$ cat src/rtl/pairing_io_loader.sv
// Host-side loader for the pairing core: fans one host word out to the
// enabled RAM banks in redundant-limb form, and streams result words back
// from the readout port as a valid/ready burst.
module pairing_io_loader #(
  parameter int unsigned WORD_W     = 320,
  parameter int unsigned LIMB_W     = 64,
  parameter int unsigned CARRY_W    = 3,
  parameter int unsigned N_LIMB     = 5,
  parameter int unsigned N_BANK     = 4,
  parameter int unsigned ADDR_W     = 9,
  parameter int unsigned BANK_SHIFT = 7,
  parameter int unsigned OUT_W      = 289,
  parameter int unsigned RD_LAT     = 2
) (
  input  logic                                 clk,
  input  logic                                 rst,
  input  logic                                 cmd_valid,
  output logic                                 cmd_ready,
  input  logic                                 cmd_write,
  input  logic [ADDR_W-1:0]                    cmd_addr,
  input  logic [7:0]                           cmd_len,
  input  logic [N_BANK-1:0]                    cmd_bank_mask,
  input  logic [WORD_W-1:0]                    cmd_wdata,
  input  logic                                 core_busy,
  output logic                                 ext_en,
  output logic [ADDR_W-1:0]                    ext_addr,
  output logic [N_LIMB*(LIMB_W+CARRY_W)-1:0]   ext_data,
  output logic [ADDR_W-1:0]                    rd_addr,
  input  logic [OUT_W-1:0]                     rd_data,
  output logic                                 rsp_valid,
  input  logic                                 rsp_ready,
  output logic [OUT_W-1:0]                     rsp_data,
  output logic                                 rsp_last,
  output logic                                 err
);

  localparam int unsigned SLOT_W = LIMB_W + CARRY_W;
  localparam int unsigned EXT_W  = N_LIMB * SLOT_W;
  localparam int unsigned PAD_W  = N_LIMB * LIMB_W;
  localparam int unsigned BANK_W = (N_BANK > 1) ? $clog2(N_BANK) : 1;
  localparam int unsigned WAIT_W = $clog2(RD_LAT + 1);

  typedef enum logic [1:0] {IDLE, WR, RD_WAIT, RD_RSP} state_t;

  state_t              state_q, state_d;
  logic [ADDR_W-1:0]   addr_q, addr_d;
  logic [N_BANK-1:0]   mask_q, mask_d;
  logic [7:0]          len_q, len_d;
  logic [7:0]          word_q, word_d;
  logic [WAIT_W-1:0]   wait_q, wait_d;

  logic                ext_en_d;
  logic [ADDR_W-1:0]   ext_addr_d;
  logic [EXT_W-1:0]    ext_data_d;
  logic [ADDR_W-1:0]   rd_addr_d;
  logic                rsp_valid_d;
  logic [OUT_W-1:0]    rsp_data_d;
  logic                rsp_last_d;
  logic                err_d;

  logic                accept;
  logic [PAD_W-1:0]    wpad;
  logic [EXT_W-1:0]    wfmt;
  logic [N_BANK-1:0]   scan_mask;
  logic [N_BANK-1:0]   scan_next;
  logic [ADDR_W-1:0]   scan_base;
  logic [BANK_W-1:0]   scan_idx;
  logic [ADDR_W-1:0]   bank_addr;

  assign cmd_ready = (state_q == IDLE) && !core_busy;
  assign accept    = cmd_valid && cmd_ready;

  // Split the host word into limbs with zero carries.
  always_comb begin
    wpad = PAD_W'(cmd_wdata);
    wfmt = '0;
    for (int unsigned i = 0; i < N_LIMB; i++) begin
      wfmt[i*SLOT_W +: SLOT_W] = {{CARRY_W{1'b0}}, wpad[i*LIMB_W +: LIMB_W]};
    end
  end

  // Lowest pending bank and its RAM address; IDLE looks at the incoming command.
  always_comb begin
    scan_mask = (state_q == IDLE) ? cmd_bank_mask : mask_q;
    scan_base = (state_q == IDLE) ? cmd_addr : addr_q;
    scan_next = scan_mask & (scan_mask - N_BANK'(1));
    scan_idx  = '0;
    for (int i = int'(N_BANK) - 1; i >= 0; i--) begin
      if (scan_mask[i]) scan_idx = BANK_W'(i);
    end
    bank_addr = scan_base + (ADDR_W'(scan_idx) << BANK_SHIFT);
  end

  // Next-state and next-output logic.
  always_comb begin
    state_d     = state_q;
    addr_d      = addr_q;
    mask_d      = mask_q;
    len_d       = len_q;
    word_d      = word_q;
    wait_d      = wait_q;
    ext_en_d    = 1'b0;
    ext_addr_d  = ext_addr;
    ext_data_d  = ext_data;
    rd_addr_d   = rd_addr;
    rsp_valid_d = rsp_valid;
    rsp_data_d  = rsp_data;
    rsp_last_d  = rsp_last;
    err_d       = 1'b0;

    case (state_q)
      IDLE: begin
        if (accept) begin
          if (cmd_write) begin
            if (cmd_bank_mask == '0) begin
              err_d = 1'b1;
            end else begin
              addr_d     = cmd_addr;
              mask_d     = scan_next;
              ext_en_d   = 1'b1;
              ext_addr_d = bank_addr;
              ext_data_d = wfmt;
              state_d    = WR;
            end
          end else begin
            rd_addr_d = cmd_addr;
            len_d     = cmd_len;
            word_d    = '0;
            wait_d    = WAIT_W'(RD_LAT);
            state_d   = RD_WAIT;
          end
        end
      end

      WR: begin
        if (mask_q != '0) begin
          ext_en_d   = 1'b1;
          ext_addr_d = bank_addr;
          mask_d     = scan_next;
        end else begin
          state_d = IDLE;
        end
      end

      RD_WAIT: begin
        if (wait_q <= WAIT_W'(1)) begin
          rsp_data_d  = rd_data;
          rsp_valid_d = 1'b1;
          rsp_last_d  = (word_q == len_q);
          state_d     = RD_RSP;
        end else begin
          wait_d = wait_q - WAIT_W'(1);
        end
      end

      RD_RSP: begin
        if (rsp_ready) begin
          rsp_valid_d = 1'b0;
          rsp_last_d  = 1'b0;
          if (word_q == len_q) begin
            state_d = IDLE;
          end else begin
            word_d    = word_q + 8'd1;
            rd_addr_d = rd_addr + ADDR_W'(1);
            wait_d    = WAIT_W'(RD_LAT);
            state_d   = RD_WAIT;
          end
        end
      end

      default: state_d = IDLE;
    endcase
  end

  // State and registered outputs with synchronous reset.
  always_ff @(posedge clk) begin
    if (rst) begin
      state_q   <= IDLE;
      addr_q    <= '0;
      mask_q    <= '0;
      len_q     <= '0;
      word_q    <= '0;
      wait_q    <= '0;
      ext_en    <= 1'b0;
      ext_addr  <= '0;
      ext_data  <= '0;
      rd_addr   <= '0;
      rsp_valid <= 1'b0;
      rsp_data  <= '0;
      rsp_last  <= 1'b0;
      err       <= 1'b0;
    end else begin
      state_q   <= state_d;
      addr_q    <= addr_d;
      mask_q    <= mask_d;
      len_q     <= len_d;
      word_q    <= word_d;
      wait_q    <= wait_d;
      ext_en    <= ext_en_d;
      ext_addr  <= ext_addr_d;
      ext_data  <= ext_data_d;
      rd_addr   <= rd_addr_d;
      rsp_valid <= rsp_valid_d;
      rsp_data  <= rsp_data_d;
      rsp_last  <= rsp_last_d;
      err       <= err_d;
    end
  end

endmodule

$ cat config.mk
export PLATFORM = ihp-sg13g2
export DESIGN_NAME = pairing_io_loader
export DESIGN_NICKNAME = d
export VERILOG_FILES = /design/src/rtl/pairing_io_loader.sv
export SDC_FILE = /design/constraint.sdc
export NUM_CORES = 1
export LEC_CHECK = 0
export ABC_AREA = 1
export BUFFER_PORTS_ARGS = -buffer_cell sg13g2_buf_2
export CORE_AREA = 30 30 409 412
export DETAILED_ROUTE_END_ITERATION = 8
export DIE_AREA = 0 0 439 442
export GPL_TIMING_DRIVEN = 0
export PLACE_DENSITY = 0.76
export SLEW_MARGIN = 15
export SYNTH_ARGS = -nofsm -noshare
export SYNTH_HDL_FRONTEND = slang
export SYNTH_SLANG_ARGS = --single-unit
$ cat constraint.sdc
create_clock -name clk -period 1.7 [get_ports clk]
set_input_delay 0.34 -clock clk [delete_from_list [all_inputs] [get_ports clk]]
set_output_delay 0.34 -clock clk [all_outputs]
set_load 0.02 [all_outputs]
======== Word level (Yosys, flattened, before mapping) ========
Cells that the tools add are included.
cells by class
  add/sub/neg operators ................... 5
  magnitude comparators ................... 1
  eq/ne operators ......................... 15
  muxes and demuxes ....................... 51
  bitwise logic cells ..................... 5
  reduce and logical (&&, ||, !) cells .... 19
operators with widths
  operator             count
  $mux 9               9
  $pmux 9 s2           2
  $mux 2               16
  $mux 8               4
  $mux 4               5
  $ne 2x2->1 const B   10
  $pmux 8 s2           1
  $reduce_and 5->1     3
  $add 9x1->9 const B  1
  $add 9x9->9          1
  $add 8x1->8 const B  1
  $eq 8x8->1           1
  $mux 1               8
  $pmux 2 s4           1
  $pmux 4 s2           1
  $pmux 1 s2           3
  $pmux 2 s3           1
  $reduce_and 3->1     2
  $reduce_and 6->1     1
  $reduce_bool 2->1    3
  $and 4x4->4          1
  $eq 2x2->1 const B   2
  $logic_not 4->1      1
  $not 1->1            4
  other kinds (13)     14
word-level totals
  register bits ........................... 664
  input port bits ......................... 636
  output and inout bits ................... 647
  word-level logic and storage cells ...... 110

======== Depth between registers and ports, before layout ========
Gate-level depths: netlist (run 1).
  depth after elaboration ................. 11
  mapped depth ............................ 12

======== Worst setup path after synthesis (run 1) ========
Ideal clock, no wire load.
  path kind ............................... flip-flop to flip-flop
  start point ............................. register state_q[1]
  end point ............................... register ext_data[153]
  arrival ................................. 1193 ps
  slack ................................... 384 ps
  stages on the path, launching flop included .. 13
  buffers on the path ..................... 6
  period minus slack after synthesis ...... 1316 ps
  cell sequence ........................... dfrbpq_1 buf_16 nor2_2 buf_16 inv_8 nor2_2 nand4_1 buf_2 buf_8 buf_8 buf_8 o21ai_1 a21oi_1
on the way
  word-level cells in the longest chain between the ends .. 4
ends and longest elaborated chain
  what                               line  text
  start, declared                    45    state_t state_q, state_d;
  start signal, assigned             193   state_q <= state_d;
  $logic_not 2->1                    70    assign cmd_ready = (state_q == IDLE) && !core_busy;
  $logic_and 1x1->1                  70
  via cmd_ready                      18    output logic cmd_ready,
  $logic_and 1x1->1                  71    assign accept = cmd_valid && cmd_ready;
  $reduce_and 4->1 (no source line)  --
  end signal, assigned               201   ext_data <= ext_data_d;
  end, declared                      27    output logic [N_LIMB*(LIMB_W+CARRY_W)-1:0] ext_data,
The timed path passes the listed nets, and every way through them passes these cells.
A chain may end at the register's enable or synchronous reset.

======== Final worst setup path (run 1) ========
  start point ............................. register state_q[1]
  end point ............................... register ext_data[136]
on the way
  word-level cells in the longest chain between the ends .. 4
ends and longest elaborated chain
  what                                   line
  $logic_not 2->1 (*)                    70, 111
  $logic_and 1x1->1                      70
  $logic_and 1x1->1                      71
  $reduce_and 4->1 (no source line) (*)  --
Every way passes the cells marked *; elsewhere a longest branch is shown, timed or not.

==> metrics.cfg, run 1 <==
[pwr]
p_per_area_mw_per_mm2=675
ir_worst_vdd_v=0.0190
p_int_mw=38.9
netSwitchingFraction=0.248
power.total_mw=51.7
p_comb_frac=0.211
p_seq_frac=0.507
clock_power_share=0.282
p_switching_mw=12.8
p_leak_nw=4680

[worst_setup_path]
worstPathRequired_ps=1930
critical_path_class=flip-flop to flip-flop
worstSetupEndpointType=flip-flop
arrival_ps=1860
crit_path_start_kind=flip-flop
cp_max_fo=8

[cts]
cts-htree-levels=4
cts_max_path_buffers=3
clock_sinks=663
ctsRootBufferMaster=buf_16
insertion_delay_ps=360
numCtsBuffers=100
cts.reportedPaths.clkPinSlew_ps=30
cts_tree=built

[place]
gp_congestion=0.691
hpwl_um=177000
port_buffers=1266
post-place-ws_ps=-727

[route]
vias_per_cell=5.48
drt_iter0_drc=2089
dr.pass1.iters=4
avgRoutedWirePerCell_um=38.4
ant_nets=0
via_count=29269
drc=0
routed_wl_um=205000

[sta]
fin_skew_ps=19.5
fin_crit_sh=0.954
fin_ws_ps=78.6
max_freq_mhz=617
rsz0062_at_grt=false
setup_viol=0
finalMaxSlewViolations=0
finalHoldViolCount=0
period_needed_ps=1620
fanout_violations=1
relSlewSlack=0.847
worst_pin_slew_ps=382

[floorplanning]
die_y_um=442
die_x_um=439
tap_cells=0
rows=100
die_area_mm2=0.194
boundaryPins=1283
core_mm2=0.143
initial_core_util=0.371

[synth]
synthDominantCellAreaShare=0.612
yosys.area.top_type=dfrbpq_1
syn_area_mm2=0.0531
netlist_instances=3062
syn_avg_cell_area_um2=17.3
synth_commonest_cells=dfrbpq_1, a21oi_1, inv_1
synthMostInstantiatedCell=dfrbpq_1
synth_cell_types=31
synth_seq_cells=663
yosys_warnings=1
synth.area.top_cells=dfrbpq_1, a21oi_1, o21ai_1
synthFlopType=dfrbpq_1
ys_seq_area_frac=0.612

[global_routing]
antenna_found_initial=5
grt.total_usage=0.131
grt_pass1_vias=28665
grt_overflow_total=0
grt_pass1_wl_um=270000
grt_start_max_net_pins=17

[cells_and_area]
fin_util=0.535
seq_area_mm2=0.0325
diodes=0
layout.nets=5963
areaGrowthSynthToFinish_pct=44.4
drive_above_1_share=0.314
fillers=7966
multiInputGateArea_mm2=0.0136

[min_path]
holdCritPathClass=primary input to flip-flop

[run]
drv_cap=0

[outcome]
violations=fanout limit
status=finished, violations left

[layer usage]
metal   up-vias  routed length, um  track usage  part of all wire
Metal1    14288                  -            -                 -
Metal2    13892             107000        0.326              0.52
Metal3     1067              88200        0.203              0.43
Metal4       22               9540      0.00507             0.046
Metal5        -                312            0            0.0015
[layout make-up]
class | count | area share
inverters | 651 | 0.0465
multi-input cells | 1491 | 0.178
repair buffers | 1487 | 0.175
clock inverters | 1 | 0.0000711
flip-flops and latches | 663 | 0.424
plain buffers | 255 | 0.0448
clock buffers | 113 | 0.0669
tie cells | 678 | 0.0642
[placed cells by master (no fill, tap or decap), types with 10 or more instances in the layout]
cell type / instances
buf_2: 1378
tiehi: 663
dfrbpq_1: 662
a21oi_1: 658
inv_1: 648
o21ai_1: 644
buf_1: 225
buf_16: 118
buf_4: 71
buf_8: 61
nand2_1: 44
nor2_1: 39
tielo: 15
nor2b_1: 14
nor3_1: 14
xnor2_1: 13
nor2_2: 12
nand3_1: 11
a21oi_2: 11
nand2_2: 10
[kinds of logic (layout without fill, tap and decap cells)]
group	count (synthesis)	count (layout)	synth area share
compound gates	1314	1314	0.226
buf+inv	906	2507	0.131
flops	663	663	0.612
simple gates	163	163	0.0272
xor+xnor	14	14	0.00383
other cells	2	678	0.000274
[path summary, 6_finish.rpt]
check               startpoint       endpoint  slack, ps  depth (start not counted)
setup / recovery    state_q[1]  ext_data[136]         80                         14
hold / removal      rd_data[7]    rsp_data[7]        150                          3
setup reg to reg    state_q[1]  ext_data[136]         80                         14
hold reg to reg   ext_data[40]   ext_data[40]        280                          2
[power by group through the flow]
stage	Sequential, mW	Combinational, mW	Clock [mW]
2_1_floorplan	27.7	3.95	0
3_5_place_dp	26.3	10.6	0
4_1_cts	26.2	10.8	14.7
3_3_place_gp	26.2	10.1	0
6_report	26.2	10.9	14.6
5_1_grt	26.4	11.7	15.2
[through the flow]
stage / hold WS (ps) / setup TNS (ps) / instance area (um2) / cells
after floorplan: 269 / 0 / 58000 / 3738
after global placement: 274 / -9700 / 69400 / 5004
after detailed placement: 277 / -220150 / 71000 / 5219
after CTS: 64.6 / 0 / 76500 / 5335
after global routing: 1.46 / 0 / 76600 / 5339
final: 148 / 0 / 76600 / 5339
[worst max-delay path: stages, from the launching register on]
cell and delay (ps):
dfrbpq_2 190, buf_16 80, nor2_2 100, buf_16 100
buf_8 80, inv_8 30, nor2_2 60, nand4_1 90
buf_2 110, buf_8 110, buf_8 120, buf_8 80
buf_1 150, o21ai_1 160, a21oi_1 50
[registers in the layout, indices dropped and copies added (netlist names), 2 cells and up]
register and cells:
mask_q 3, wait_q 2, state_q 2, word_q 8
ext_data 320, rsp_data 289, len_q 8, ext_addr 9
addr_q 9, rd_addr 9
[repair_timing]
item,4_1_cts,5_1_grt
setup buffers,2,2
endpoints found under the setup margin,637,158
hold buffers,0,2
endpoints found under the hold margin,0,2
pin swaps,15,8
resized for setup,99,20
(Power assumes the default switching activity.)
==> inputs of run 2 (changes only) <==
--- a/config.mk
+++ b/config.mk
@@ -12,6 +12,7 @@
 export DIE_AREA = 0 0 439 442
 export GPL_TIMING_DRIVEN = 0
 export PLACE_DENSITY = 0.76
+export RECOVER_POWER = 25
 export SLEW_MARGIN = 15
 export SYNTH_ARGS = -nofsm -noshare
 export SYNTH_HDL_FRONTEND = slang
==> run 2 against run 1 <==
The run still ends with fanout limit unresolved. Critical path type unchanged. Cell area fell by 0.76%. Flip-flop and latch count unchanged. Highest routed layer unchanged. Sequential power is essentially flat. Die area is the same.
==> metrics.cfg, run 2 (same netlist as run 1, synthesis figures left out) <==
[floorplanning]
rows=100  ; unchanged
initial_core_util=0.371  ; unchanged
die_area_mm2=0.194  ; unchanged
boundaryPins=1283  ; unchanged
tap_cells=0  ; unchanged
die_x_um=439  ; unchanged
die_y_um=442  ; unchanged
core_mm2=0.143  ; unchanged

[route]
dr.pass1.iters=5  ; was 4
via_count=29291  ; was 29269
routed_wl_um=205000  ; about the same
ant_nets=0  ; unchanged
drc=0  ; unchanged
drt_iter0_drc=2286  ; was 2089
vias_per_cell=5.49  ; was 5.48
avgRoutedWirePerCell_um=38.5  ; was 38.4 um

[worst_setup_path]
worstPathRequired_ps=1920  ; was 1930 ps
slowest_delay_ps=210  ; was 190 ps
r2r_end=ext_data[223]  ; was ext_data[136]
cpLargestDelayFamily=buffers and inverters  ; unchanged
cp_slowest_cell=o21ai_1  ; was dfrbpq_2
cp_max_fo=8  ; unchanged
worstSetupEndpointType=flip-flop  ; unchanged
arrival_ps=1850  ; was 1860 ps
crit_path_start_kind=flip-flop  ; unchanged
r2r_setup_slack_ps=70  ; was 80 ps
path_buf_inv=9  ; unchanged
startpoint=state_q[1]  ; unchanged
critical_path_class=flip-flop to flip-flop  ; unchanged
reg2reg_from=state_q[1]  ; unchanged
crit_chain=buf_16 -> nor2_2 -> buf_16 -> buf_8 -> inv_8 -> nor2_2 -> nand4_1 -> buf_2 -> buf_8 -> buf_16 -> buf_8 -> buf_4 -> o21ai_1 -> a21oi_1  ; was buf_16 -> nor2_2 -> buf_16 -> buf_8 -> inv_8 -> nor2_2 -> nand4_1 -> buf_2 -> buf_8 -> buf_8 -> buf_8 -> buf_1 -> o21ai_1 -> a21oi_1
worstRegToRegCells=14  ; unchanged

[cells_and_area]
fin_util=0.531  ; was 0.535
layout.nets=5963  ; unchanged
reg_top3=ext_data x320, rsp_data x289  ; unchanged
fin_area_mm2=0.0760  ; was 0.0766 mm2
diodes=0  ; unchanged
final_cell_mix=buf_2, tiehi, dfrbpq_1  ; unchanged
final_common_cell=buf_2  ; unchanged
largest_register_ffs=320  ; unchanged
fillers=8147  ; was 7966
areaGrowthSynthToFinish_pct=43.3  ; was 44.4%
top_register=ext_data  ; unchanged
drive_above_1_share=0.254  ; was 0.314

[cts]
cts_max_path_buffers=3  ; unchanged
cts-htree-levels=4  ; unchanged
clock_sinks=663  ; unchanged
cts.reportedPaths.clkPinSlew_ps=30  ; about the same
ctsRootBufferMaster=buf_16  ; unchanged
cts_tree=built  ; unchanged
insertion_delay_ps=360  ; about the same
numCtsBuffers=100  ; unchanged

[place]
placed_area_mm2=0.0710  ; unchanged
port_buffers=1266  ; unchanged
hpwl_um=177000  ; unchanged
post-place-ws_ps=-727  ; unchanged
gp_congestion=0.691  ; unchanged

[run]
drv_cap=0  ; unchanged

[sta]
rsz0062_at_grt=false  ; unchanged
fin_crit_sh=0.958  ; was 0.954
fanout_violations=1  ; unchanged
worst_pin_slew_ps=381  ; was 382 ps
finalMaxSlewViolations=0  ; unchanged
max_freq_mhz=614  ; was 617 MHz
finalHoldViolCount=0  ; unchanged
relSlewSlack=0.848  ; was 0.847
period_needed_ps=1630  ; was 1620 ps
setup_viol=0  ; unchanged
fin_ws_ps=71.0  ; was 78.6 ps
whs_ps=147  ; was 148 ps
fin_skew_ps=19.4  ; was 19.5 ps

[pwr]
p_seq_frac=0.510  ; was 0.507
clock_power_share=0.285  ; was 0.282
netSwitchingFraction=0.249  ; was 0.248
p_leak_nw=4670  ; was 4680 nW
p_switching_mw=12.8  ; about the same
p_int_mw=38.5  ; was 38.9 mW
p_per_area_mw_per_mm2=675  ; about the same
p_comb_frac=0.205  ; was 0.211
ir_worst_vdd_v=0.0187  ; was 0.0190 V

[global_routing]
grt.total_usage=0.131  ; unchanged
grt_pass1_wl_um=270000  ; unchanged
grt_pass1_vias=28665  ; unchanged
antenna_found_initial=5  ; unchanged
grt_overflow_total=0  ; unchanged
grt_start_max_net_pins=17  ; unchanged

[outcome]
status=finished, violations left  ; unchanged
violations=fanout limit  ; unchanged

[min_path]
min_path_cells=3  ; unchanged
holdCritStartpoint=rd_data[7]  ; unchanged
holdCritPathClass=primary input to flip-flop  ; unchanged
worstHoldEndpoint=rsp_data[7]  ; unchanged

==> run 2: changes by cell type in the layout (fill, tap and decap cells not counted) <==
| cell | delta |
|---|---|
| buf_2 | -320 |
| buf_1 | +320 |
==> run 2: routing by layer <==
metal / share of wire / GRT usage / routed length (um)
Metal4: 0.046 / 0.00507 / 9520
Metal3: 0.43 / 0.203 / 88400
Metal2: 0.52 / 0.326 / 107000
Metal5: 0.00081 / 0 / 166
==> run 2: area by class of cell <==
class                           count  area (um2)  area share
Sequential cell                   663       32500       0.427
Timing Repair Buffer             1487       12800       0.169
Clock inverter                      1        5.44   0.0000716
Tie cell                          678        4920      0.0647
Inverter                          651        3560      0.0469
Buffer                            255        3430      0.0452
Clock buffer                      113        5130      0.0674
Multi-Input combinational cell   1491       13600       0.179
==> run 2: worst min-delay path, stage by stage <==
cell	delay (ps)
buf_2	60
inv_1	30
a21oi_1	50
==> run 2: power groups by stage <==
stage	Combinational, mW	Clock (mW)	Sequential [mW]
2_1_floorplan	3.95	0	27.7
3_3_place_gp	10.1	0	26.2
3_5_place_dp	10.6	0	26.3
4_1_cts	10.8	14.7	26.2
5_1_grt	11.3	15.2	26.4
6_report	10.5	14.6	26.2
==> run 2: worst max path at each step <==
| stage | to | slack (ps) | cells after the start |
|---|---|---|---|
| 2_1_floorplan | ext_data[153] | 380 | 12 |
| 3_3_place_gp | rsp_data[69] | -160 | 7 |
| 3_5_place_dp | rsp_data[93] | -730 | 10 |
| 6_report | ext_data[223] | 70 | 14 |
| 5_1_grt | rd_addr[4] | 7 | 14 |
| 4_1_cts | len_q[5] | 0.1 | 13 |
==> run 2: timing repair <==
item / in CTS / in global routing
hold buffers: 0 / 2
endpoints found under the hold margin: 0 / 2
resized for setup: 99 / 20
setup buffers: 2 / 2
pin swaps: 15 / 8
setup endpoints to repair: 637 / 158
gates cloned: 0 / 0
==> run 2: metrics by stage <==
step	instances	TNS [ps]	total power, mW
floorplan	3738	0	31.6
CTS	5335	0	51.6
detailed placement	5219	-220150	37.0
global placement	5004	-9700	36.4
global route	5339	0	52.9
finish	5339	0	51.3
==> inputs of run 3 (changes only) <==
--- a/config.mk
+++ b/config.mk
@@ -5,7 +5,7 @@
 export SDC_FILE = /design/constraint.sdc
 export NUM_CORES = 1
 export LEC_CHECK = 0
-export ABC_AREA = 1
+export ABC_AREA = 0
 export BUFFER_PORTS_ARGS = -buffer_cell sg13g2_buf_2
 export CORE_AREA = 30 30 409 412
 export DETAILED_ROUTE_END_ITERATION = 8
==> run 3 against run 2 <==
The run still ends with fanout limit unresolved. Critical path depth down 1. Die area unchanged. Worst hold slack improved by 9.7 ps. Combinational power fell by 66%. Clock-buffer cell count stayed put. Flip-flop and latch count stayed put. Register-to-register slack hardly changed. Clock power about the same. Via count grew 0.31%. Critical endpoint is now ext_data[170]. Largest power group unchanged.
==> metrics.cfg, run 3 <==
[place]
hpwl_um=180000  ; was 177000 um
gp_congestion=0.672  ; was 0.691
place_inst=5221  ; was 5219
port_buffers=1263  ; was 1266
placed_area_mm2=0.0711  ; was 0.0710 mm2

[global_routing]
antenna_found_initial=6  ; was 5
grt_overflow_total=0  ; unchanged
grt_pass1_wl_um=275000  ; was 270000 um
grt_pass1_vias=29187  ; was 28665
grt.total_usage=0.133  ; was 0.131
grt_start_max_net_pins=17  ; unchanged

[synth]
synthMostInstantiatedCell=nand2_1  ; was dfrbpq_1
synthSimpleGateAreaFrac=0.196  ; was 0.0272
synthDominantCellAreaShare=0.612  ; about the same
ys_seq_area_frac=0.612  ; about the same
synth_compound_area_frac=0.120  ; was 0.226
synth.area.top_cells=dfrbpq_1, nand2_1, a21oi_1  ; was dfrbpq_1, a21oi_1, o21ai_1
yosys.area.top_type=dfrbpq_1  ; unchanged
synth.area.mux_share=0.00444  ; was 0
syn_area_mm2=0.0531  ; about the same
synth_cell_types=36  ; was 31
yosys.area_share.xor_xnor=0.00301  ; was 0.00383
synthFlopType=dfrbpq_1  ; unchanged
synth_commonest_cells=nand2_1, dfrbpq_1, a21oi_1  ; was dfrbpq_1, a21oi_1, inv_1
yosys_warnings=1  ; unchanged
netlist_instances=3060  ; was 3062
synth_seq_cells=663  ; unchanged
synth_comb_area_leader=simple AND/OR/NAND/NOR gates  ; was compound AO/OA/AOI/OAI gates
syn_avg_cell_area_um2=17.4  ; was 17.3 um2

[pwr]
p_leak_nw=4640  ; was 4670 nW
p_comb_frac=0.088  ; was 0.205
p_per_area_mw_per_mm2=532  ; was 675 mW/mm2
p_switching_mw=7.42  ; was 12.8 mW
p_seq_frac=0.550  ; was 0.510
clock_power_share=0.362  ; was 0.285
netSwitchingFraction=0.184  ; was 0.249
p_int_mw=33.0  ; was 38.5 mW
ir_worst_vdd_v=0.0167  ; was 0.0187 V
power.total_mw=40.4  ; was 51.3 mW

[cts]
cts_max_path_buffers=3  ; unchanged
insertion_delay_ps=350  ; was 360 ps
cts.reportedPaths.clkPinSlew_ps=30  ; about the same
numCtsBuffers=100  ; unchanged
ctsRootBufferMaster=buf_16  ; unchanged
clock_sinks=663  ; unchanged
cts-htree-levels=4  ; unchanged
cts_hold_buf=0  ; unchanged
cts_tree=built  ; unchanged

[cells_and_area]
top_register=ext_data  ; unchanged
layout.nets=5960  ; was 5963
final_common_cell=nand2_1  ; was buf_2
areaGrowthSynthToFinish_pct=43.0  ; was 43.3%
stdcell_count=5336  ; was 5339
final_cell_mix=nand2_1, buf_2, dfrbpq_1, tiehi, a21oi_1  ; was buf_2, tiehi, dfrbpq_1
reg_top3=ext_data x320, rsp_data x289  ; unchanged
fillers=8173  ; was 8147
fin_area_mm2=0.0759  ; was 0.0760 mm2
drive_above_1_share=0.244  ; was 0.254
largest_register_ffs=320  ; unchanged
diodes=0  ; unchanged

[floorplanning]
rows=100  ; unchanged
core_mm2=0.143  ; unchanged
initial_core_util=0.371  ; about the same
tap_cells=0  ; unchanged
die_x_um=439  ; unchanged
die_area_mm2=0.194  ; unchanged
die_y_um=442  ; unchanged
boundaryPins=1283  ; unchanged

[route]
via_count=29381  ; was 29291
dr.pass1.iters=5  ; unchanged
ant_nets=0  ; unchanged
avgRoutedWirePerCell_um=38.8  ; was 38.5 um
vias_per_cell=5.51  ; was 5.49
drc=0  ; unchanged
drt_iter0_drc=2417  ; was 2286
routed_wl_um=207000  ; was 205000 um

[sta]
setup_viol=0  ; unchanged
max_freq_mhz=610  ; was 614 MHz
setup_tns_ps=0  ; unchanged
worst_pin_slew_ps=364  ; was 381 ps
finalMaxSlewViolations=0  ; unchanged
relSlewSlack=0.855  ; was 0.848
fin_skew_ps=11.6  ; was 19.4 ps
fanout_violations=1  ; unchanged
period_needed_ps=1640  ; was 1630 ps
finalHoldViolCount=0  ; unchanged
fin_crit_sh=0.964  ; was 0.958

[run]
drv_cap=0  ; unchanged

[worst_setup_path]
crit_path_start_kind=flip-flop  ; unchanged
worstRegToRegCells=13  ; was 14
r2r_setup_slack_ps=60  ; was 70 ps
arrival_ps=1860  ; was 1850 ps
reg2reg_from=state_q[1]  ; unchanged
critical_path_class=flip-flop to flip-flop  ; unchanged
r2r_end=ext_data[170]  ; was ext_data[223]
worstSetupEndpointType=flip-flop  ; unchanged
worstPathRequired_ps=1920  ; about the same
cp_max_fo=8  ; unchanged

[outcome]
violations=fanout limit  ; unchanged
status=finished, violations left  ; unchanged

[min_path]
holdCritStartpoint=cmd_wdata[303]  ; was rd_data[7]
worstHoldEndpoint=ext_data[315]  ; was rsp_data[7]
holdCritPathClass=primary input to flip-flop  ; unchanged
min_path_cells=3  ; unchanged

-- run 3: power groups by stage --
stage / registers, mW / clock network (mW) / logic (mW)
2_1_floorplan: 22.7 / 0 / 1.34
3_3_place_gp: 22.4 / 0 / 3.31
3_5_place_dp: 22.4 / 0 / 3.53
4_1_cts: 22.2 / 14.7 / 3.57
5_1_grt: 22.3 / 15.2 / 3.85
6_report: 22.2 / 14.6 / 3.56
-- run 3: kinds of logic (layout without fill, tap and decap cells) --
| logic type | after synthesis | in the layout |
|---|---|---|
| multiplexers | 13 | 13 |
| AND/OR/NAND/NOR | 1389 | 1389 |
| XOR/XNOR | 11 | 11 |
| flip-flops | 663 | 663 |
| other | 2 | 678 |
| AO/OA/AOI/OAI | 697 | 697 |
| buffers and inverters | 285 | 1885 |
-- run 3: cell type report --
class	instances	area (um2)	area share
flip-flops and latches	663	32500	0.428
multi-input cells	2110	17200	0.226
repair buffers	1486	12800	0.168
clock buffers	113	5130	0.0675
tie cells	678	4920	0.0648
plain buffers	268	3350	0.0442
inverters	17	99.8	0.00131
clock inverters	1	5.44	0.0000717
-- run 3: worst max path at each step --
stage,from,endpoint,slack (ps),depth (start not counted)
3_3_place_gp,rst,rsp_data[170],50,5
3_5_place_dp,cmd_bank_mask[0],ext_data[308],-540,12
4_1_cts,state_q[0],ext_data[160],5,13
2_1_floorplan,cmd_bank_mask[2],mask_q[1],430,9
5_1_grt,state_q[1],cmd_ready,-10,6
6_report,state_q[1],ext_data[170],60,13
-- run 3: timing repair --
item | in CTS | in global routing
resized for setup | 50 | 60
endpoints found under the hold margin | 0 | 0
pin swaps | 1 | 0
setup endpoints to repair | 500 | 401
setup buffers | 1 | 0
-- run 3: per-layer routing --
metal	global-route usage	vias up	routed length [um]
Metal5	0.000544	-	580
Metal4	0.00870	36	11200
Metal3	0.210	1108	90600
Metal2	0.323	13908	105000
Metal1	-	14329	-
-- run 3: critical path: stages, from the launching register on --
cell      delay [ps]
dfrbpq_1         180
buf_8             80
nor2_2            70
buf_8             90
nand4_1           80
buf_2            120
nor2b_2           60
buf_8            110
buf_8             90
buf_4            160
buf_8            100
buf_1            170
nand2_1          110
a21oi_1           90
-- run 3: stage by stage --
step                setup WS, ps  hold slack [ps]  utilization
floorplan                    426              277            -
global placement            53.5              285        0.485
detailed placement          -542              286        0.496
CTS                         5.09             48.5        0.533
global route               -10.9             48.6        0.530
finish                      61.7              157        0.530
